<file path="src/rtl/sys_defs.sv">
// -----------------------------------------------------------------------------
// sys_defs
//   Shared definitions for the FV bus between the FV SRAM and the Edge PEs.
//   - FV_BW      : width of one FV stream word
//   - MAX_WORDS  : maximum words per feature vector
//   - FV_SRAM2Edge_PE : one bus beat {sos, eos, FV_data}
//   - fv_state_e : capture FSM states used by fv_stream_collector
// -----------------------------------------------------------------------------
`ifndef FV_bandwidth
`define FV_bandwidth 8
`endif

package sys_defs;

  localparam int FV_BW     = `FV_bandwidth;
  localparam int MAX_WORDS = 8;

  typedef struct packed {
    logic             sos;
    logic             eos;
    logic [FV_BW-1:0] FV_data;
  } FV_SRAM2Edge_PE;

  // DROP swallows a stream that arrived while both buffers were occupied.
  typedef enum logic [1:0] {
    ST_IDLE = 2'd0,
    ST_RECV = 2'd1,
    ST_DROP = 2'd2
  } fv_state_e;

endpackage

</file>
<file path="src/rtl/fv_pingpong_buf.sv">
// -----------------------------------------------------------------------------
// fv_pingpong_buf
//   Two MAX_WORDS x FV_BW register buffers with one word write port and a
//   read-select. The read port returns the *next-state* contents of the
//   selected buffer so the parent can register its output in the same cycle
//   the last word of an FV is written.
//   Ports:
//     clk, reset       clock, async active-low reset (clears all words)
//     i_wr_en          write i_wr_data to word i_wr_idx of buffer i_wr_sel
//     i_clr            zero buffer i_wr_sel (the write, if any, still lands)
//     i_wr_sel         target buffer of clear/write
//     i_wr_idx         target word
//     i_wr_data        word to write
//     i_rd_sel         buffer to read
//     o_rd_next        flattened next-state contents of buffer i_rd_sel
// -----------------------------------------------------------------------------
module fv_pingpong_buf #(
  parameter int FV_BW     = sys_defs::FV_BW,
  parameter int MAX_WORDS = sys_defs::MAX_WORDS,
  parameter int IDX_W     = (MAX_WORDS > 1) ? $clog2(MAX_WORDS) : 1
) (
  input  logic                       clk,
  input  logic                       reset,
  input  logic                       i_wr_en,
  input  logic                       i_clr,
  input  logic                       i_wr_sel,
  input  logic [IDX_W-1:0]           i_wr_idx,
  input  logic [FV_BW-1:0]           i_wr_data,
  input  logic                       i_rd_sel,
  output logic [MAX_WORDS*FV_BW-1:0] o_rd_next
);

  logic [FV_BW-1:0] r_buf      [2][MAX_WORDS];
  logic [FV_BW-1:0] w_buf_next [2][MAX_WORDS];

  // Next-state of every word: write wins over clear, clear wins over hold.
  always_comb begin
    for (int b = 0; b < 2; b++) begin
      for (int k = 0; k < MAX_WORDS; k++) begin
        if (i_wr_en && (i_wr_sel == 1'(b)) && (i_wr_idx == IDX_W'(k))) begin
          w_buf_next[b][k] = i_wr_data;
        end else if (i_clr && (i_wr_sel == 1'(b))) begin
          w_buf_next[b][k] = {FV_BW{1'b0}};
        end else begin
          w_buf_next[b][k] = r_buf[b][k];
        end
      end
    end
  end

  // Flatten the selected buffer, word k at bits [k*FV_BW +: FV_BW].
  always_comb begin
    o_rd_next = {(MAX_WORDS*FV_BW){1'b0}};
    for (int k = 0; k < MAX_WORDS; k++) begin
      o_rd_next[k*FV_BW +: FV_BW] = w_buf_next[i_rd_sel][k];
    end
  end

  // Buffer storage.
  always_ff @(posedge clk or negedge reset) begin
    if (!reset) begin
      for (int b = 0; b < 2; b++) begin
        for (int k = 0; k < MAX_WORDS; k++) begin
          r_buf[b][k] <= {FV_BW{1'b0}};
        end
      end
    end else begin
      r_buf <= w_buf_next;
    end
  end

endmodule

</file>
<file path="src/rtl/fv_stream_collector.sv">
// -----------------------------------------------------------------------------
// fv_stream_collector
//   Captures FV streams from the FV bus into a ping-pong buffer pair and
//   presents complete FVs to the Edge PE with a valid/ready handshake.
//   Ports:
//     clk, reset       clock, async active-low reset
//     sos, eos         start / end of stream qualifiers
//     FV_data          stream word
//     out_valid        a complete FV is presented
//     out_ready        Edge PE accepts the presented FV
//     out_fv           presented FV, word k at [k*FV_BW +: FV_BW]
//     out_len          word count of the presented FV
//     buf_full         both buffers hold unconsumed FVs
//     err_drop         stream dropped because both buffers were full (sticky)
//     err_trunc        words beyond MAX_WORDS discarded (sticky)
//     err_proto        sos without eos, or eos without sos (sticky)
// -----------------------------------------------------------------------------
`ifndef FV_bandwidth
`define FV_bandwidth 8
`endif

module fv_stream_collector #(
  parameter int FV_BW     = `FV_bandwidth,
  parameter int MAX_WORDS = 8,
  parameter int LEN_W     = $clog2(MAX_WORDS+1)
) (
  input  logic                       clk,
  input  logic                       reset,
  input  logic                       sos,
  input  logic                       eos,
  input  logic [FV_BW-1:0]           FV_data,
  output logic                       out_valid,
  input  logic                       out_ready,
  output logic [MAX_WORDS*FV_BW-1:0] out_fv,
  output logic [LEN_W-1:0]           out_len,
  output logic                       buf_full,
  output logic                       err_drop,
  output logic                       err_trunc,
  output logic                       err_proto
);

  import sys_defs::*;

  localparam int               IDX_W   = (MAX_WORDS > 1) ? $clog2(MAX_WORDS) : 1;
  localparam logic [LEN_W-1:0] MAX_LEN = LEN_W'(MAX_WORDS);

  fv_state_e                r_state;
  logic                     r_wptr;
  logic                     r_rptr;
  logic [1:0]               r_cnt;
  logic [LEN_W-1:0]         r_widx;
  logic [LEN_W-1:0]         r_len [2];
  logic                     r_out_valid;
  logic [MAX_WORDS*FV_BW-1:0] r_out_fv;
  logic [LEN_W-1:0]         r_out_len;
  logic                     r_buf_full;
  logic                     r_err_drop;
  logic                     r_err_trunc;
  logic                     r_err_proto;

  fv_state_e                w_state_next;
  logic [LEN_W-1:0]         w_widx_next;
  logic [LEN_W-1:0]         w_widx_inc;
  logic                     w_wr_en;
  logic                     w_clr;
  logic [IDX_W-1:0]         w_wr_idx;
  logic                     w_commit;
  logic [LEN_W-1:0]         w_commit_len;
  logic                     w_set_drop;
  logic                     w_set_trunc;
  logic                     w_set_proto;
  logic                     w_hs;
  logic [1:0]               w_cnt_next;
  logic                     w_wptr_next;
  logic                     w_rptr_next;
  logic [LEN_W-1:0]         w_len_next [2];
  logic                     w_valid_next;
  logic [MAX_WORDS*FV_BW-1:0] w_rd_next;

  // widx saturates at MAX_WORDS, so this is also min(widx+1, MAX_WORDS).
  assign w_widx_inc = (r_widx >= MAX_LEN) ? MAX_LEN : (r_widx + LEN_W'(1));

  // Capture FSM decode: buffer writes, commits and error events.
  always_comb begin
    w_state_next = r_state;
    w_widx_next  = r_widx;
    w_wr_en      = 1'b0;
    w_clr        = 1'b0;
    w_wr_idx     = r_widx[IDX_W-1:0];
    w_commit     = 1'b0;
    w_commit_len = w_widx_inc;
    w_set_drop   = 1'b0;
    w_set_trunc  = 1'b0;
    w_set_proto  = 1'b0;
    case (r_state)
      ST_IDLE: begin
        if (sos) begin
          if (r_cnt != 2'd2) begin
            // Clearing the buffer keeps words at or above out_len at zero.
            w_clr    = 1'b1;
            w_wr_en  = 1'b1;
            w_wr_idx = {IDX_W{1'b0}};
            if (eos) begin
              w_commit     = 1'b1;
              w_commit_len = LEN_W'(1);
              w_widx_next  = {LEN_W{1'b0}};
              w_state_next = ST_IDLE;
            end else begin
              w_widx_next  = LEN_W'(1);
              w_state_next = ST_RECV;
            end
          end else begin
            w_set_drop   = 1'b1;
            w_state_next = eos ? ST_IDLE : ST_DROP;
          end
        end else if (eos) begin
          w_set_proto = 1'b1;
        end else begin
          w_state_next = ST_IDLE;
        end
      end
      ST_RECV: begin
        if (sos) begin
          // Unterminated stream: abandon it and restart in the same buffer.
          w_set_proto = 1'b1;
          w_clr       = 1'b1;
          w_wr_en     = 1'b1;
          w_wr_idx    = {IDX_W{1'b0}};
          if (eos) begin
            w_commit     = 1'b1;
            w_commit_len = LEN_W'(1);
            w_widx_next  = {LEN_W{1'b0}};
            w_state_next = ST_IDLE;
          end else begin
            w_widx_next  = LEN_W'(1);
            w_state_next = ST_RECV;
          end
        end else begin
          if (r_widx < MAX_LEN) begin
            w_wr_en = 1'b1;
          end else begin
            w_set_trunc = 1'b1;
          end
          if (eos) begin
            w_commit     = 1'b1;
            w_commit_len = w_widx_inc;
            w_widx_next  = {LEN_W{1'b0}};
            w_state_next = ST_IDLE;
          end else begin
            w_widx_next  = w_widx_inc;
            w_state_next = ST_RECV;
          end
        end
      end
      ST_DROP: begin
        if (eos) begin
          w_state_next = ST_IDLE;
        end else begin
          w_state_next = ST_DROP;
        end
      end
      default: begin
        w_state_next = ST_IDLE;
        w_widx_next  = {LEN_W{1'b0}};
      end
    endcase
  end

  // Occupancy, pointers and next presented FV.
  always_comb begin
    w_hs = r_out_valid & out_ready;
    if (w_commit && !w_hs) begin
      w_cnt_next = r_cnt + 2'd1;
    end else if (!w_commit && w_hs) begin
      w_cnt_next = r_cnt - 2'd1;
    end else begin
      w_cnt_next = r_cnt;
    end
    w_wptr_next = r_wptr ^ w_commit;
    w_rptr_next = r_rptr ^ w_hs;
    w_len_next  = r_len;
    if (w_commit) begin
      w_len_next[r_wptr] = w_commit_len;
    end else begin
      w_len_next[r_wptr] = r_len[r_wptr];
    end
    w_valid_next = (w_cnt_next != 2'd0);
  end

  fv_pingpong_buf #(
    .FV_BW     (FV_BW),
    .MAX_WORDS (MAX_WORDS),
    .IDX_W     (IDX_W)
  ) u_buf (
    .clk       (clk),
    .reset     (reset),
    .i_wr_en   (w_wr_en),
    .i_clr     (w_clr),
    .i_wr_sel  (r_wptr),
    .i_wr_idx  (w_wr_idx),
    .i_wr_data (FV_data),
    .i_rd_sel  (w_rptr_next),
    .o_rd_next (w_rd_next)
  );

  // FSM, pointers, counters, registered outputs and sticky error flags.
  always_ff @(posedge clk or negedge reset) begin
    if (!reset) begin
      r_state     <= ST_IDLE;
      r_wptr      <= 1'b0;
      r_rptr      <= 1'b0;
      r_cnt       <= 2'd0;
      r_widx      <= {LEN_W{1'b0}};
      r_len[0]    <= {LEN_W{1'b0}};
      r_len[1]    <= {LEN_W{1'b0}};
      r_out_valid <= 1'b0;
      r_out_fv    <= {(MAX_WORDS*FV_BW){1'b0}};
      r_out_len   <= {LEN_W{1'b0}};
      r_buf_full  <= 1'b0;
      r_err_drop  <= 1'b0;
      r_err_trunc <= 1'b0;
      r_err_proto <= 1'b0;
    end else begin
      r_state     <= w_state_next;
      r_wptr      <= w_wptr_next;
      r_rptr      <= w_rptr_next;
      r_cnt       <= w_cnt_next;
      r_widx      <= w_widx_next;
      r_len       <= w_len_next;
      r_out_valid <= w_valid_next;
      r_out_fv    <= w_valid_next ? w_rd_next : {(MAX_WORDS*FV_BW){1'b0}};
      r_out_len   <= w_valid_next ? w_len_next[w_rptr_next] : {LEN_W{1'b0}};
      r_buf_full  <= (w_cnt_next == 2'd2);
      r_err_drop  <= r_err_drop  | w_set_drop;
      r_err_trunc <= r_err_trunc | w_set_trunc;
      r_err_proto <= r_err_proto | w_set_proto;
    end
  end

  assign out_valid = r_out_valid;
  assign out_fv    = r_out_fv;
  assign out_len   = r_out_len;
  assign buf_full  = r_buf_full;
  assign err_drop  = r_err_drop;
  assign err_trunc = r_err_trunc;
  assign err_proto = r_err_proto;

endmodule

</file>
<file path="config.mk">
export PLATFORM = ihp-sg13g2
export DESIGN_NAME = fv_stream_collector
export DESIGN_NICKNAME = d
export VERILOG_FILES = /design/src/rtl/sys_defs.sv /design/src/rtl/fv_pingpong_buf.sv /design/src/rtl/fv_stream_collector.sv
export SDC_FILE = /design/constraint.sdc
export NUM_CORES = 1
export LEC_CHECK = 0
export ABC_AREA = 1
export BUFFER_PORTS_ARGS = -buffer_cell sg13g2_buf_2
export CORE_ASPECT_RATIO = 2
export CORE_UTILIZATION = 45
export DETAILED_ROUTE_END_ITERATION = 8
export GPL_TIMING_DRIVEN = 0
export MAX_ROUTING_LAYER = Metal4
export RECOVER_POWER = 25
export SLEW_MARGIN = 25
export SYNTH_ARGS = -nofsm -noshare
export SYNTH_HDL_FRONTEND = slang
export SYNTH_HIERARCHICAL = 1
export SYNTH_SLANG_ARGS = --single-unit
</file>
<file path="constraint.sdc">
create_clock -name clk -period 1.9 [get_ports clk]
set_clock_uncertainty 0.15 [all_clocks]
set_input_delay 0 -clock clk [delete_from_list [all_inputs] [get_ports clk]]
set_output_delay 0 -clock clk [all_outputs]
set_load 0.01 [all_outputs]
</file>
Word-level counts from Yosys, hierarchy flattened
Cells that the tools add are included.
{ "totals": {"ff_bits": 219, "out_inout_bits": 73, "wordCells": 182} }
{ "op_classes": {"addsub": 3, "order_cmp": 5, "n_eq_ne": 14, "mux": 91, "n_bitwise": 10, "n_reduce_logical": 29} }
{ "op_table": {"columns": ["operator", "count"], "rows": [
  ["$mux 8", 33],
  ["$mux 64", 4],
  ["$mux 4", 17],
  ["$logic_and 1x1->1", 23],
  ["$mux 1", 17],
  ["$bwmux 8", 2],
  ["$eq 3x3->1 const B", 4],
  ["$mux 2", 6],
  ["$pmux 4 s3", 1],
  ["$mux 3", 3],
  ["$pmux 1 s2", 4],
  ["$pmux 4 s2", 1],
  ["$eq 3x2->1 const B", 2],
  ["$ne 2x2->1 const B", 3],
  ["$pmux 2 s3", 1],
  ["$pmux 3 s2", 1],
  ["$add 4x1->4 const B", 1],
  ["$demux 4 s1", 1],
  ["$eq 2x2->1 const B", 2],
  ["$ge 2x2->1 const B", 2],
  ["$ge 4x4->1 const B", 1],
  ["$lt 4x4->1 const B", 1],
  ["$not 1->2", 2],
  ["$eq 3x1->1 const B", 1],
  ["other kinds (14)", 19]
]} }

Depth between registers and ports, before layout
Gate-level depths: netlist (run 1).
{ "depth": {"word_depth": 12, "mapped_depth": 15, "mapped_depth_nobuf": 13} }

Modules after synthesis
Netlist (run 1), hierarchy kept.
{ "by_module_without_submodules": {"columns": ["mod", "instances", "cells_per_inst", "area_per_inst_um2", "seq_area_each_um2"], "rows": [
  ["fv_pingpong_buf", 1, 947, 13635.2, 6270.6],
  ["fv_stream_collector", 1, 291, 6346.7, 4458.0]
]} }

Worst setup path after synthesis (run 1)
Ideal clock, no wire load.
{ "synth_timing": {"path_kind": "register to register", "start": "reg r_cnt[0]", "end": "reg r_out_fv[32], in the netlist out_fv[32]", "arrival_time_ns": 1.326, "required_ns": 1.630, "setup_slack_ns": 0.304, "path_stages_with_launch": 15, "synth_period_minus_slack_ns": 1.596, "cell_sequence": "dfrbpq_1 > inv_2 > nand2_1 > nand2_2 > nand2_1 > nor2_1 > buf_16 > inv_8 > nor3_2 > buf_8 > nand2_2 > nand2_2 > nand3_1 > nand2_1 > nor2b_1"} }
{ "synth_via": {"elab_chain_len": 11, "word_cells_on_any_way": 34} }
{ "synth_rtl": {"columns": ["element", "line", "text"], "rows": [
  ["from (decl)", "fv_stream_collector.sv:50", "logic [1:0] r_cnt;"],
  ["from (signal assigned)", "fv_stream_collector.sv:227", "r_cnt <= w_cnt_next;"],
  ["$ne 2x2->1 (*)", "fv_stream_collector.sv:98", "if (r_cnt != 2'd2) begin"],
  ["$mux 1 (*)", "fv_stream_collector.sv:98", null],
  ["$mux 1 (*)", "fv_stream_collector.sv:97", "if (sos) begin"],
  ["$pmux 1 s2 (*)", "fv_stream_collector.sv:95", "case (r_state)"],
  ["net w_clr", "fv_stream_collector.sv:65", "logic w_clr;"],
  ["$logic_and 1x1->1", "fv_pingpong_buf.sv:42", "end else if (i_clr && (i_wr_sel == 1'(b))) begin"],
  ["$mux 8", "fv_pingpong_buf.sv:42", null],
  ["$mux 8", "fv_pingpong_buf.sv:40", "if (i_wr_en && (i_wr_sel == 1'(b)) && (i_wr_idx == IDX_W'(k))) begin"],
  ["$mux 64 (*) (3 in series)", null, null],
  ["net w_rd_next[32]", "fv_stream_collector.sv:78", "logic [MAX_WORDS*FV_BW-1:0] w_rd_next;"],
  ["$mux 64 (*)", "fv_stream_collector.sv:231", "r_out_fv <= w_valid_next ? w_rd_next : {(MAX_WORDS*FV_BW){1'b0}};"],
  ["to (signal assigned)", "fv_stream_collector.sv:217", "r_out_fv <= {(MAX_WORDS*FV_BW){1'b0}};"],
  ["to (signal assigned)", "fv_stream_collector.sv:231", null],
  ["to (decl)", "fv_stream_collector.sv:54", "logic [MAX_WORDS*FV_BW-1:0] r_out_fv;"]
]} }
The timed path passes the listed nets; every way through them passes the cells marked *. The select of a mux whose other input is x is not followed.
A chain may end at the register's enable or synchronous reset.

Worst setup path after layout (run 1)
{ "layout_timing": {"start": "reg r_state[1]", "end": "reg r_out_fv[47], in the netlist out_fv[47]"} }
{ "layout_via": {"elab_chain_len": 9, "word_cells_on_any_way": 27} }
{ "layout_rtl": {"columns": ["element", "line", "text"], "rows": [
  ["from (decl)", "fv_stream_collector.sv:47", "fv_state_e r_state;"],
  ["from (signal assigned)", "fv_stream_collector.sv:224", "r_state <= w_state_next;"],
  ["$eq 2x1->1 or $logic_not 2->1 (tied branches)", "fv_stream_collector.sv:95", null],
  ["$pmux 1 s2 (*)", "fv_stream_collector.sv:95", null],
  ["net w_wr_en", "fv_stream_collector.sv:64", "logic w_wr_en;"],
  ["$logic_and 1x1->1 (2 in series)", "fv_pingpong_buf.sv:40", null],
  ["$mux 8", "fv_pingpong_buf.sv:40", null],
  ["$mux 64 (*)", null, null],
  ["$mux 64 (not written as such) (*) (2 in series)", "fv_pingpong_buf.sv:55", "o_rd_next[k*FV_BW +: FV_BW] = w_buf_next[i_rd_sel][k];"],
  ["net w_rd_next[47]", "fv_stream_collector.sv:78", null],
  ["$mux 64 (*)", "fv_stream_collector.sv:231", null]
]} }
Marked as above.

==> results.ini, run 1 <==
[outcome]
status = completed

[floorplanning]
die_w_um = 184
ioPinCount = 86
die_h_um = 333
dieArea_mm2 = 0.0613
rows = 78
start_util_pct = 45.7
nWellTaps = 0
coreArea_mm2 = 0.0437

[clock_network]
clock-sinks = 219
numCtsBuffers = 33
clock_latency_ns = 0.25
cts_tree = done
clockBufferDepth = 3
root_buffer = buf_16
htree_levels = 2
path_clk_slew_ns = 0.02

[drt]
ant_nets = 0
wire_per_inst_um = 29.3
vias = 9716
drt_iter0_markers = 812
detail_route.vias_per_cell = 6.31
drc_errors = 0
wl_um = 45000
drt_pass1_iterations = 5

[worst_setup_path]
rrSetupSlack_ns = 0.09
crit_arrival_ns = 1.80
reg2regPathDepth = 18
worstSetupPathType = reg -> reg
rr_startpoint = r_state[1]$_DFFE_PN0P_
cp.required_ns = 1.89
crit_start = r_state[1]$_DFFE_PN0P_
rr_endpoint = out_fv[47]$_DFF_PN0_
end_kind = flip-flop
critPathCapture = out_fv[47]$_DFF_PN0_
worstPathMaxFanout = 8
startpoint_type = flip-flop

[synth]
yosys.area.top_type = dfrbpq_1
synth.avg_cell_area_um2 = 16.1
synthTopCellsByArea = dfrbpq_1, nand2_1, nand3_1
ys_warn_count = 4
synth_cells = 1238
ys.flop_type = dfrbpq_1
ys_ff_latch = 219
syn_nets = 1251
synth_top_area_share_pct = 53.7
yosysSeqAreaShare_pct = 53.7
yosys.cell_types.count = 28
synth.cell_area_mm2 = 0.0200

[power]
ir_drop_mv = 9.96
powerDensity_mw_per_mm2 = 701
leakagePower_nw = 1380

[timing]
drv_slew = 0
fin_crit_sh_pct = 95.5
fanout_violations = 0
timing_hold_violations_final = 0
grt_setup_unrepaired = yes
relSlewSlack_pct = 85.1
finalCriticalPeriod_ns = 1.81
clock.fmax_mhz = 551
tightest_slew_ns = 0.374
setup_viol = 0

[grt]
grtUsageTotal_pct = 13.4
grt_pass1_vias = 9352
grt_pass1_wl_um = 67600
grt_max_degree = 9
overflow = 0
antenna_found_initial = 0

[cells_and_area]
drive_gt1_share_pct = 17.9
mostFrequentLayoutCell = nand2_1
final.fill_count = 2469
syn_to_final_growth_pct = 20.8
n_antenna_cell = 0
nNetsFinal = 1553
post-route-util_pct = 55.2
most-common-layout-cells = nand2_1, nand3_1, dfrbpq_1
instances_no_fill = 1539

[min_path]
min_path_type = in -> reg

[flow_run]
cap_violations = 0

[placed_design]
dp_cells = 1429
dpl.hpwl_um = 33400
io_buffers = 85
place_congestion = 0.587

cells in the mapped netlist (8+ instances only):
cell / count
inv_1: 27
nand2b_1: 10
and2_1: 136
buf_1: 9
dfrbpq_1: 219
nand2_2: 43
nor2_2: 8
nor2b_1: 61
nand2_1: 371
buf_8: 30
nor2_1: 11
buf_2: 26
nand3_1: 239
nor2b_2: 10
layer usage:
layer / up-vias / wire length (µm) / track usage [%]
Metal5: - / 0 / -
Metal4: 0 / 2980 / 0.278
Metal3: 370 / 16700 / 12.7
Metal2: 4594 / 25300 / 27.6
Metal1: 4752 / - / -
final cells by class:
class | instances | area [µm²] | share of cell area, %
Timing Repair Buffer | 270 | 2550 | 10.6
Inverter | 35 | 243 | 1.01
Clock buffer | 34 | 1540 | 6.39
Multi-Input combinational cell | 911 | 7860 | 32.6
Buffer | 70 | 1210 | 5.01
Sequential cell | 219 | 10700 | 44.5
timing repair:
item | CTS | global route
setup buffers | 32 | 44
endpoints found under the setup margin | 173 | 94
endpoints found under the hold margin | 13 | 1
pin swaps | 21 | 41
hold buffers | 2 | 1
resized for setup | 66 | 69
worst min-delay path by stage:
stage	end	depth (start not counted)	startpoint	slack, ns
final	err_drop$_DFF_PN0_	4	sos	0.04
after detailed placement	out_fv[1]	1	out_fv[1]$_DFF_PN0_	0.08
after global placement	out_len[0]	1	out_len[0]$_DFF_PN0_	0.08
after CTS	u_buf/r_buf[89]$_DFF_PN0_	4	FV_data[1]	0.05
after floorplan	buf_full$_DFF_PN0_	0	reset	-0.05
after global routing	r_state[1]$_DFFE_PN0P_	4	sos	0.007
critical path, stage by stage (launching register included):
cell and delay [ns]:
dfrbpq_1 0.19, nor2_2 0.08, nand2_2 0.09, nand2_2 0.05, inv_2 0.04, nor2_2 0.09, nand2_2 0.11, buf_1 0.10
buf_1 0.07, buf_1 0.06, buf_1 0.06, buf_1 0.07, buf_1 0.08, nor2_2 0.07, buf_8 0.10, nand2_1 0.06
nand3_1 0.06, nand2_1 0.08, nor2b_1 0.08
kinds of logic (layout without fill, tap and decap cells):
family	Yosys count	in the layout	share of synthesized area (%)
AOI/OAI and AO/OA	13	13	0.599
and+or+nand+nor	896	896	38.0
xor gates and xnor gates	2	2	0.145
DFF	219	219	53.7
buffers and inverters	108	409	7.54
power by group:
part           switching (mW)  internal, mW
clock                    1.37          2.60
sequential              0.145          7.37
combinational            2.98          2.46
total                    4.49          12.4
registers in the layout, summed over array words and instances, names as in the netlist:
register	cells
out_len	4
r_rptr	1
r_widx	4
r_cnt	2
err_proto	1
out_fv	64
err_trunc	1
r_len	8
err_drop	1
out_valid	1
r_state	2
r_wptr	1
u_buf/r_buf	128
buf_full	1
per-stage QoR:
stage | hold slack (ns) | total power [mW] | instance area [µm²] | TNS, ns | worst slack, ns
after floorplan | -0.0530 | 10.7 | 20000 | 0 | 0.304
after global placement | 0.0791 | 12.0 | 20800 | -260.32 | -1.31
after detailed placement | 0.0782 | 12.4 | 21500 | -56.19 | -0.610
after CTS | 0.0450 | 16.6 | 23600 | 0 | 0.0000229
after global routing | 0.00711 | 17.6 | 24100 | -0.145 | -0.0254
final | 0.0386 | 16.9 | 24100 | 0 | 0.0856
(Power assumes the default switching activity.)
==> run 2: changes to the inputs <==
- ABC_AREA: 1 -> not set
==> results.ini, run 2 <==
[outcome]
status = completed

[placed_design]
post-place-ws_ns = -0.780  ; -0.170 ns
placed_area_mm2 = 0.0199  ; -7.7%
place_congestion = 0.623  ; +6.2%
io_buffers = 77  ; -9.4%
dpl.hpwl_um = 32400  ; -2.9%
dp_cells = 1203  ; -16%

[grt]
grt_pass1_vias = 8617  ; -7.9%
grt_max_degree = 11  ; +2
grt_pass1_wl_um = 64100  ; -5.2%
grtUsageTotal_pct = 13.7  ; +0.26 points
overflow = 0  ; unchanged
antenna_found_initial = 0  ; unchanged

[drt]
detail_route.vias_per_cell = 6.75  ; +7.0%
vias = 9105  ; -6.3%
maxUsedRoutingLayer = Metal4
route.metal4.wl_um = 4320  ; +45%
drc_errors = 0  ; unchanged
drt_iter0_markers = 796  ; -2.0%
drt-metal2-wl_um = 22800  ; -9.9%
wl_um = 43600  ; -3.2%
ant_nets = 0  ; unchanged
drt_pass1_iterations = 5  ; unchanged
wire_per_inst_um = 32.3  ; +10%
wl_metal3_um = 16400  ; -1.7%

[power]
powerDensity_mw_per_mm2 = 731  ; +4.3%
power_mw = 16.7  ; -1.5%
ir_drop_mv = 11.7  ; +17%
leakagePower_nw = 1260  ; -9.2%

[clock_network]
clock_latency_ns = 0.25  ; about the same
path_clk_slew_ns = 0.02  ; about the same
clock-sinks = 219  ; unchanged
htree_levels = 2  ; unchanged
clockBufferDepth = 3  ; unchanged
root_buffer = buf_16
cts_tree = done
numCtsBuffers = 33  ; unchanged

[worst_setup_path]
worstPathMaxFanout = 4  ; -4
cp.required_ns = 1.88  ; about the same
end_kind = flip-flop
startpoint_type = flip-flop
crit_arrival_ns = 1.88  ; +0.08 ns
worstSetupPathType = reg -> reg

[cells_and_area]
n_antenna_cell = 0  ; unchanged
most-common-layout-cells = buf_1, nand2_1, dfrbpq_1
top_register = u_buf/r_buf
final.fill_count = 2170  ; -12%
largest_reg_flops = 128  ; unchanged
post-route-util_pct = 56.4  ; +1.2 points
design_area_mm2 = 0.0228  ; -5.6%
instances_no_fill = 1348  ; -12%
nNetsFinal = 1362  ; -12%
drive_gt1_share_pct = 13.4  ; -4.5 points
mostFrequentLayoutCell = buf_1
syn_to_final_growth_pct = 23.4

[floorplanning]
dieArea_mm2 = 0.0573  ; -6.5%
nWellTaps = 0  ; unchanged
rows = 75  ; -3.8%
die_h_um = 321  ; -3.5%
coreArea_mm2 = 0.0404  ; -7.6%
start_util_pct = 45.7  ; about the same
ioPinCount = 86  ; unchanged
die_w_um = 178  ; -3.1%

[timing]
finalCriticalPeriod_ns = 1.89  ; +0.0792 ns
drv_slew = 0  ; unchanged
tightest_slew_ns = 0.328  ; -0.0454 ns
timing_hold_violations_final = 0  ; unchanged
setup_ws_ns = 0.00635  ; -0.0792 ns
fanout_violations = 0  ; unchanged
fin_crit_sh_pct = 99.7  ; +4.2 points
setup_viol = 0  ; unchanged
grt_setup_unrepaired = yes
relSlewSlack_pct = 86.9  ; +1.8 points
clock.fmax_mhz = 528  ; -4.2%

[flow_run]
cap_violations = 0  ; unchanged

[synth]
ys_top_cells_by_count = nand2_1, dfrbpq_1, o21ai_1
ys.flop_type = dfrbpq_1
synth_top_area_share_pct = 58.1  ; +4.4 points
synthTopCellsByArea = dfrbpq_1, nand2_1, o21ai_1
synth.cell_area_mm2 = 0.0185  ; -7.6%
yosys.cell_types.count = 35  ; +25%
ys_ff_latch = 219  ; unchanged
ys_warn_count = 4  ; unchanged
synth_cells = 1030  ; -17%
synth.avg_cell_area_um2 = 17.9  ; +11%
yosys.area.top_type = dfrbpq_1
syn_nets = 1043  ; -17%
yosysMostFrequentCell = nand2_1
yosysSeqAreaShare_pct = 58.1  ; +4.4 points

[min_path]
min_path_type = reg -> reg

==> run 2: cell count changes after synthesis, moves of 9 or more <==
cell	delta
a221oi_1	+60
and2_1	-45
nand2_1	-133
nor2b_2	-9
buf_1	+34
buf_8	-26
mux2_1	+30
nor2_1	+57
nor2b_1	-49
inv_1	-11
nand3_1	-229
nand2_2	-42
o21ai_1	+118
==> run 2: final cells by class <==
| class | instances | area [µm²] | area share [%] |
|---|---|---|---|
| buffer | 78 | 960 | 4.21 |
| sequential | 219 | 10700 | 47.1 |
| timing repair buffer | 289 | 2660 | 11.7 |
| multi-input combinational | 710 | 6780 | 29.8 |
| inverter | 18 | 107 | 0.470 |
| clock buffer | 34 | 1540 | 6.77 |
==> run 2: worst max-delay path: stages (launching register included) <==
cell and delay [ns]:
dfrbpq_2 0.18, nand2b_2 0.11, nor2_2 0.08, nand2b_2 0.12
and2_2 0.14, buf_8 0.09, buf_16 0.06, nand3_1 0.10
buf_2 0.13, nor3_2 0.12, buf_2 0.12, mux2_1 0.17
mux2_1 0.13, and2_1 0.07
==> run 2: final timing paths <==
path,start,to,slack (ns),cells after the start
setup / recovery,r_cnt[0]$_DFF_PN0_,out_fv[31]$_DFF_PN0_,0.006,13
hold / removal,err_trunc$_DFF_PN0_,err_trunc$_DFF_PN0_,0.13,1
setup reg to reg,r_cnt[0]$_DFF_PN0_,out_fv[31]$_DFF_PN0_,0.006,13
hold reg to reg,err_trunc$_DFF_PN0_,err_trunc$_DFF_PN0_,0.13,1
max in group asynchronous,reset,r_wptr$_DFF_PN0_,0.23,7
min in group asynchronous,reset,u_buf/r_buf[102]$_DFF_PN0_,0.40,3
==> run 2: cell families (layout without fill, tap and decap cells) <==
family,count (synthesis),after routing,synth area share [%]
AOI/OAI and AO/OA,202,202,11.8
muxes,30,30,2.95
xor gates and xnor gates,7,7,0.550
buffers and inverters,101,419,5.58
and+or+nand+nor,471,471,21.0
DFF,219,219,58.1
==> run 2: timing repair <==
| action | CTS | global route |
|---|---|---|
| endpoints found under the hold margin | 46 | 0 |
| gates resized for setup | 69 | 33 |
| setup endpoints to repair | 180 | 149 |
| hold buffers | 13 | 0 |
| setup buffers | 45 | 57 |
| pin swaps | 23 | 28 |
==> run 2: report_power, final <==
part | internal [mW] | total [mW] | switching [mW]
Clock | 2.60 | 3.93 | 1.33
Combinational | 2.36 | 4.99 | 2.63
Sequential | 7.57 | 7.75 | 0.174
==> run 2: metrics by stage <==
step	TNS [ns]	hold slack [ns]
floorplan	0	-0.0919
global placement	-256.48	0.0139
detailed placement	-68.27	0.0266
CTS	0	0.138
global route	-1.77	0.144
finish	0	0.133
==> run 2: metal layers <==
| metal | global-route usage, % | vias up |
|---|---|---|
| Metal5 | - | - |
| Metal2 | 27.2 | 4259 |
| Metal3 | 13.2 | 546 |
| Metal1 | - | 4300 |
| Metal4 | 0.830 | 0 |
==> run 3: changes to the inputs <==
- REMOVE_ABC_BUFFERS: not set -> 1
- TNS_END_PERCENT: not set -> 100
==> results.ini, run 3 (synthesis results as in run 2) <==
[outcome]
status = finished with violations
violations = negative setup slack

[grt]
antenna_found_initial = 1  ; +1
gr-usage-metal4_pct = 0.822  ; -0.0077 points
grt-busiest-layer = Metal2
grt_use_metal2_pct = 25.4  ; -1.8 points
grt_max_degree = 9  ; -2
overflow = 0  ; unchanged
grt_pass1_vias = 8598  ; -0.22%
grtUsageTotal_pct = 13.0  ; -0.69 points
grt_pass1_wl_um = 62000  ; -3.3%
grt_use_metal3_pct = 12.9  ; -0.34 points

[placed_design]
post-place-ws_ns = -0.887  ; -0.107 ns
io_buffers = 85  ; +10%
place_congestion = 0.582  ; -6.5%
placed_area_mm2 = 0.0194  ; -2.4%
dpl.hpwl_um = 28200  ; -13%

[clock_network]
htree_levels = 2  ; unchanged
path_clk_slew_ns = 0.02  ; about the same
numCtsBuffers = 33  ; unchanged
clock-sinks = 219  ; unchanged
root_buffer = buf_16
clockBufferDepth = 3  ; unchanged
clock_latency_ns = 0.25  ; about the same
cts_tree = done

[timing]
finalCriticalPeriod_ns = 1.99  ; +0.0938 ns
clock.fmax_mhz = 503  ; -4.7%
whs_ns = 0.0929  ; -0.0400 ns
drv_slew = 0  ; unchanged
relSlewSlack_pct = 89.5  ; +2.6 points
tightest_slew_ns = 0.263  ; -0.0650 ns
tns_ns = -1.03  ; -1.03 ns
fin_crit_sh_pct = 105  ; +4.9 points
setup_ws_ns = -0.0875  ; -0.0938 ns
grt_setup_unrepaired = yes
fanout_violations = 0  ; unchanged
timing_hold_violations_final = 0  ; unchanged
setup_viol = 36  ; +36

[worst_setup_path]
cpPeakStageDelay_ns = 0.19  ; about the same
critPathTopFamily = simple AND/OR/NAND/NOR gates
crit_arrival_ns = 1.97  ; +0.09 ns
end_kind = flip-flop
worstSetupPathType = reg -> reg
cp_cell_sequence = buf_8 -> nand2b_2 -> nor2_2 -> nand2b_2 -> and2_2 -> nand3_1 -> buf_4 -> buf_8 -> nor3_2 -> buf_8 -> nor2_2 -> buf_1 -> a221oi_1 -> and2_1
rr_startpoint = r_cnt[0]$_DFF_PN0_
rrSetupSlack_ns = -0.09  ; -0.09 ns
rr_endpoint = out_fv[25]$_DFF_PN0_
path_buf_inv = 5  ; +1
reg2regPathDepth = 14  ; +1
cp.required_ns = 1.88  ; about the same
cpMostUsedCell = buf_8
worstPathMaxFanout = 6  ; +2
startpoint_type = flip-flop
slowest_stage = dfrbpq_2

[drt]
route.metal4.wl_um = 3980  ; -7.7%
vias = 9152  ; +0.52%
detail_route.vias_per_cell = 6.70  ; -0.81%
wl_metal3_um = 16500  ; +0.14%
drt_iter0_markers = 703  ; -12%
ant_nets = 0  ; unchanged
wl_um = 41600  ; -4.5%
drt-metal2-wl_um = 21200  ; -7.3%
drc_errors = 0  ; unchanged
wire_per_inst_um = 30.5  ; -5.8%
drt_pass1_iterations = 5  ; unchanged

[floorplanning]
dieArea_mm2 = 0.0573  ; unchanged
start_util_pct = 45.7  ; unchanged
ioPinCount = 86  ; unchanged
nWellTaps = 0  ; unchanged
coreArea_mm2 = 0.0404  ; unchanged
die_w_um = 178  ; unchanged
die_h_um = 321  ; unchanged
rows = 75  ; unchanged

[min_path]
hold_depth = 5  ; +4
holdPathEnd = u_buf/r_buf[26]$_DFF_PN0_
hold_start = FV_data[2]
min_path_type = in -> reg

[cells_and_area]
nNetsFinal = 1380  ; +1.3%
top_register = u_buf/r_buf
largest_reg_flops = 128  ; unchanged
n_antenna_cell = 0  ; unchanged
mostFrequentLayoutCell = buf_1
syn_to_final_growth_pct = 24.5
seq_area_mm2 = 0.0107  ; unchanged
drive_gt1_share_pct = 15.5  ; +2.1 points
most-common-layout-cells = buf_1, nand2_1, dfrbpq_1
design_area_mm2 = 0.0230  ; +0.87%
final.fill_count = 2093  ; -3.5%
multiInputGateArea_mm2 = 0.00679  ; +0.13%

[power]
leakagePower_nw = 1260  ; +0.46%
power_mw = 16.2  ; -3.0%
ir_drop_mv = 10.8  ; -7.7%
powerDensity_mw_per_mm2 = 704  ; -3.8%

[flow_run]
cap_violations = 0  ; unchanged

[run 3: cell count changes in the layout (fill, tap and decap cells not counted), sizes merged]
| cell | delta |
|---|---|
| buf | +21 |
| dlygate4sd3 | -3 |
[run 3: cell type report]
class	instances	share of cell area [%]
Multi-Input combinational cell	710	29.5
Timing Repair Buffer	385	16.6
Clock buffer	34	6.71
Inverter	18	0.489
Sequential cell	219	46.7
[run 3: per-stage QoR]
step / instances / util (%)
after floorplan: 947 / -
after global placement: 1032 / 45.3
final: 1366 / 56.9
after detailed placement: 1180 / 48.0
after global routing: 1366 / 56.9
after CTS: 1325 / 55.8
[run 3: worst max path at each step]
stage                         from              endpoint  cells after the start
2_1_floorplan   r_cnt[0]$_DFF_PN0_   out_fv[7]$_DFF_PN0_                      9
3_3_place_gp    r_cnt[0]$_DFF_PN0_  out_fv[63]$_DFF_PN0_                      9
3_5_place_dp   out_valid$_DFF_PN0_  out_fv[33]$_DFF_PN0_                     11
4_1_cts         r_cnt[0]$_DFF_PN0_  out_fv[27]$_DFF_PN0_                     13
5_1_grt         r_cnt[0]$_DFF_PN0_  out_fv[25]$_DFF_PN0_                     14
6_report        r_cnt[0]$_DFF_PN0_  out_fv[25]$_DFF_PN0_                     14
[run 3: per-layer routing]
metal | part of all wire, % | vias up
Metal3 | 40 | 544
Metal5 | 0 | -
Metal1 | - | 4327
Metal2 | 51 | 4281
Metal4 | 9.6 | 0
[run 3: report_power, final]
group	internal, mW	total [mW]	switching, mW
clock	2.60	3.95	1.35
sequential	7.57	7.74	0.168
combinational	1.95	4.49	2.54
[run 3: worst min-delay path, cell delays in order]
cell     delay (ns)
buf_2          0.07
buf_1          0.15
buf_1          0.15
nand2_1        0.05
o21ai_1        0.04
[run 3: what timing repair did]
item,4_1_cts,5_1_grt
setup buffers,112,54
pin swaps,74,48
endpoints found under the setup margin,194,142
resized for setup,131,45
hold buffers,10,0
hold endpoints to repair,46,0
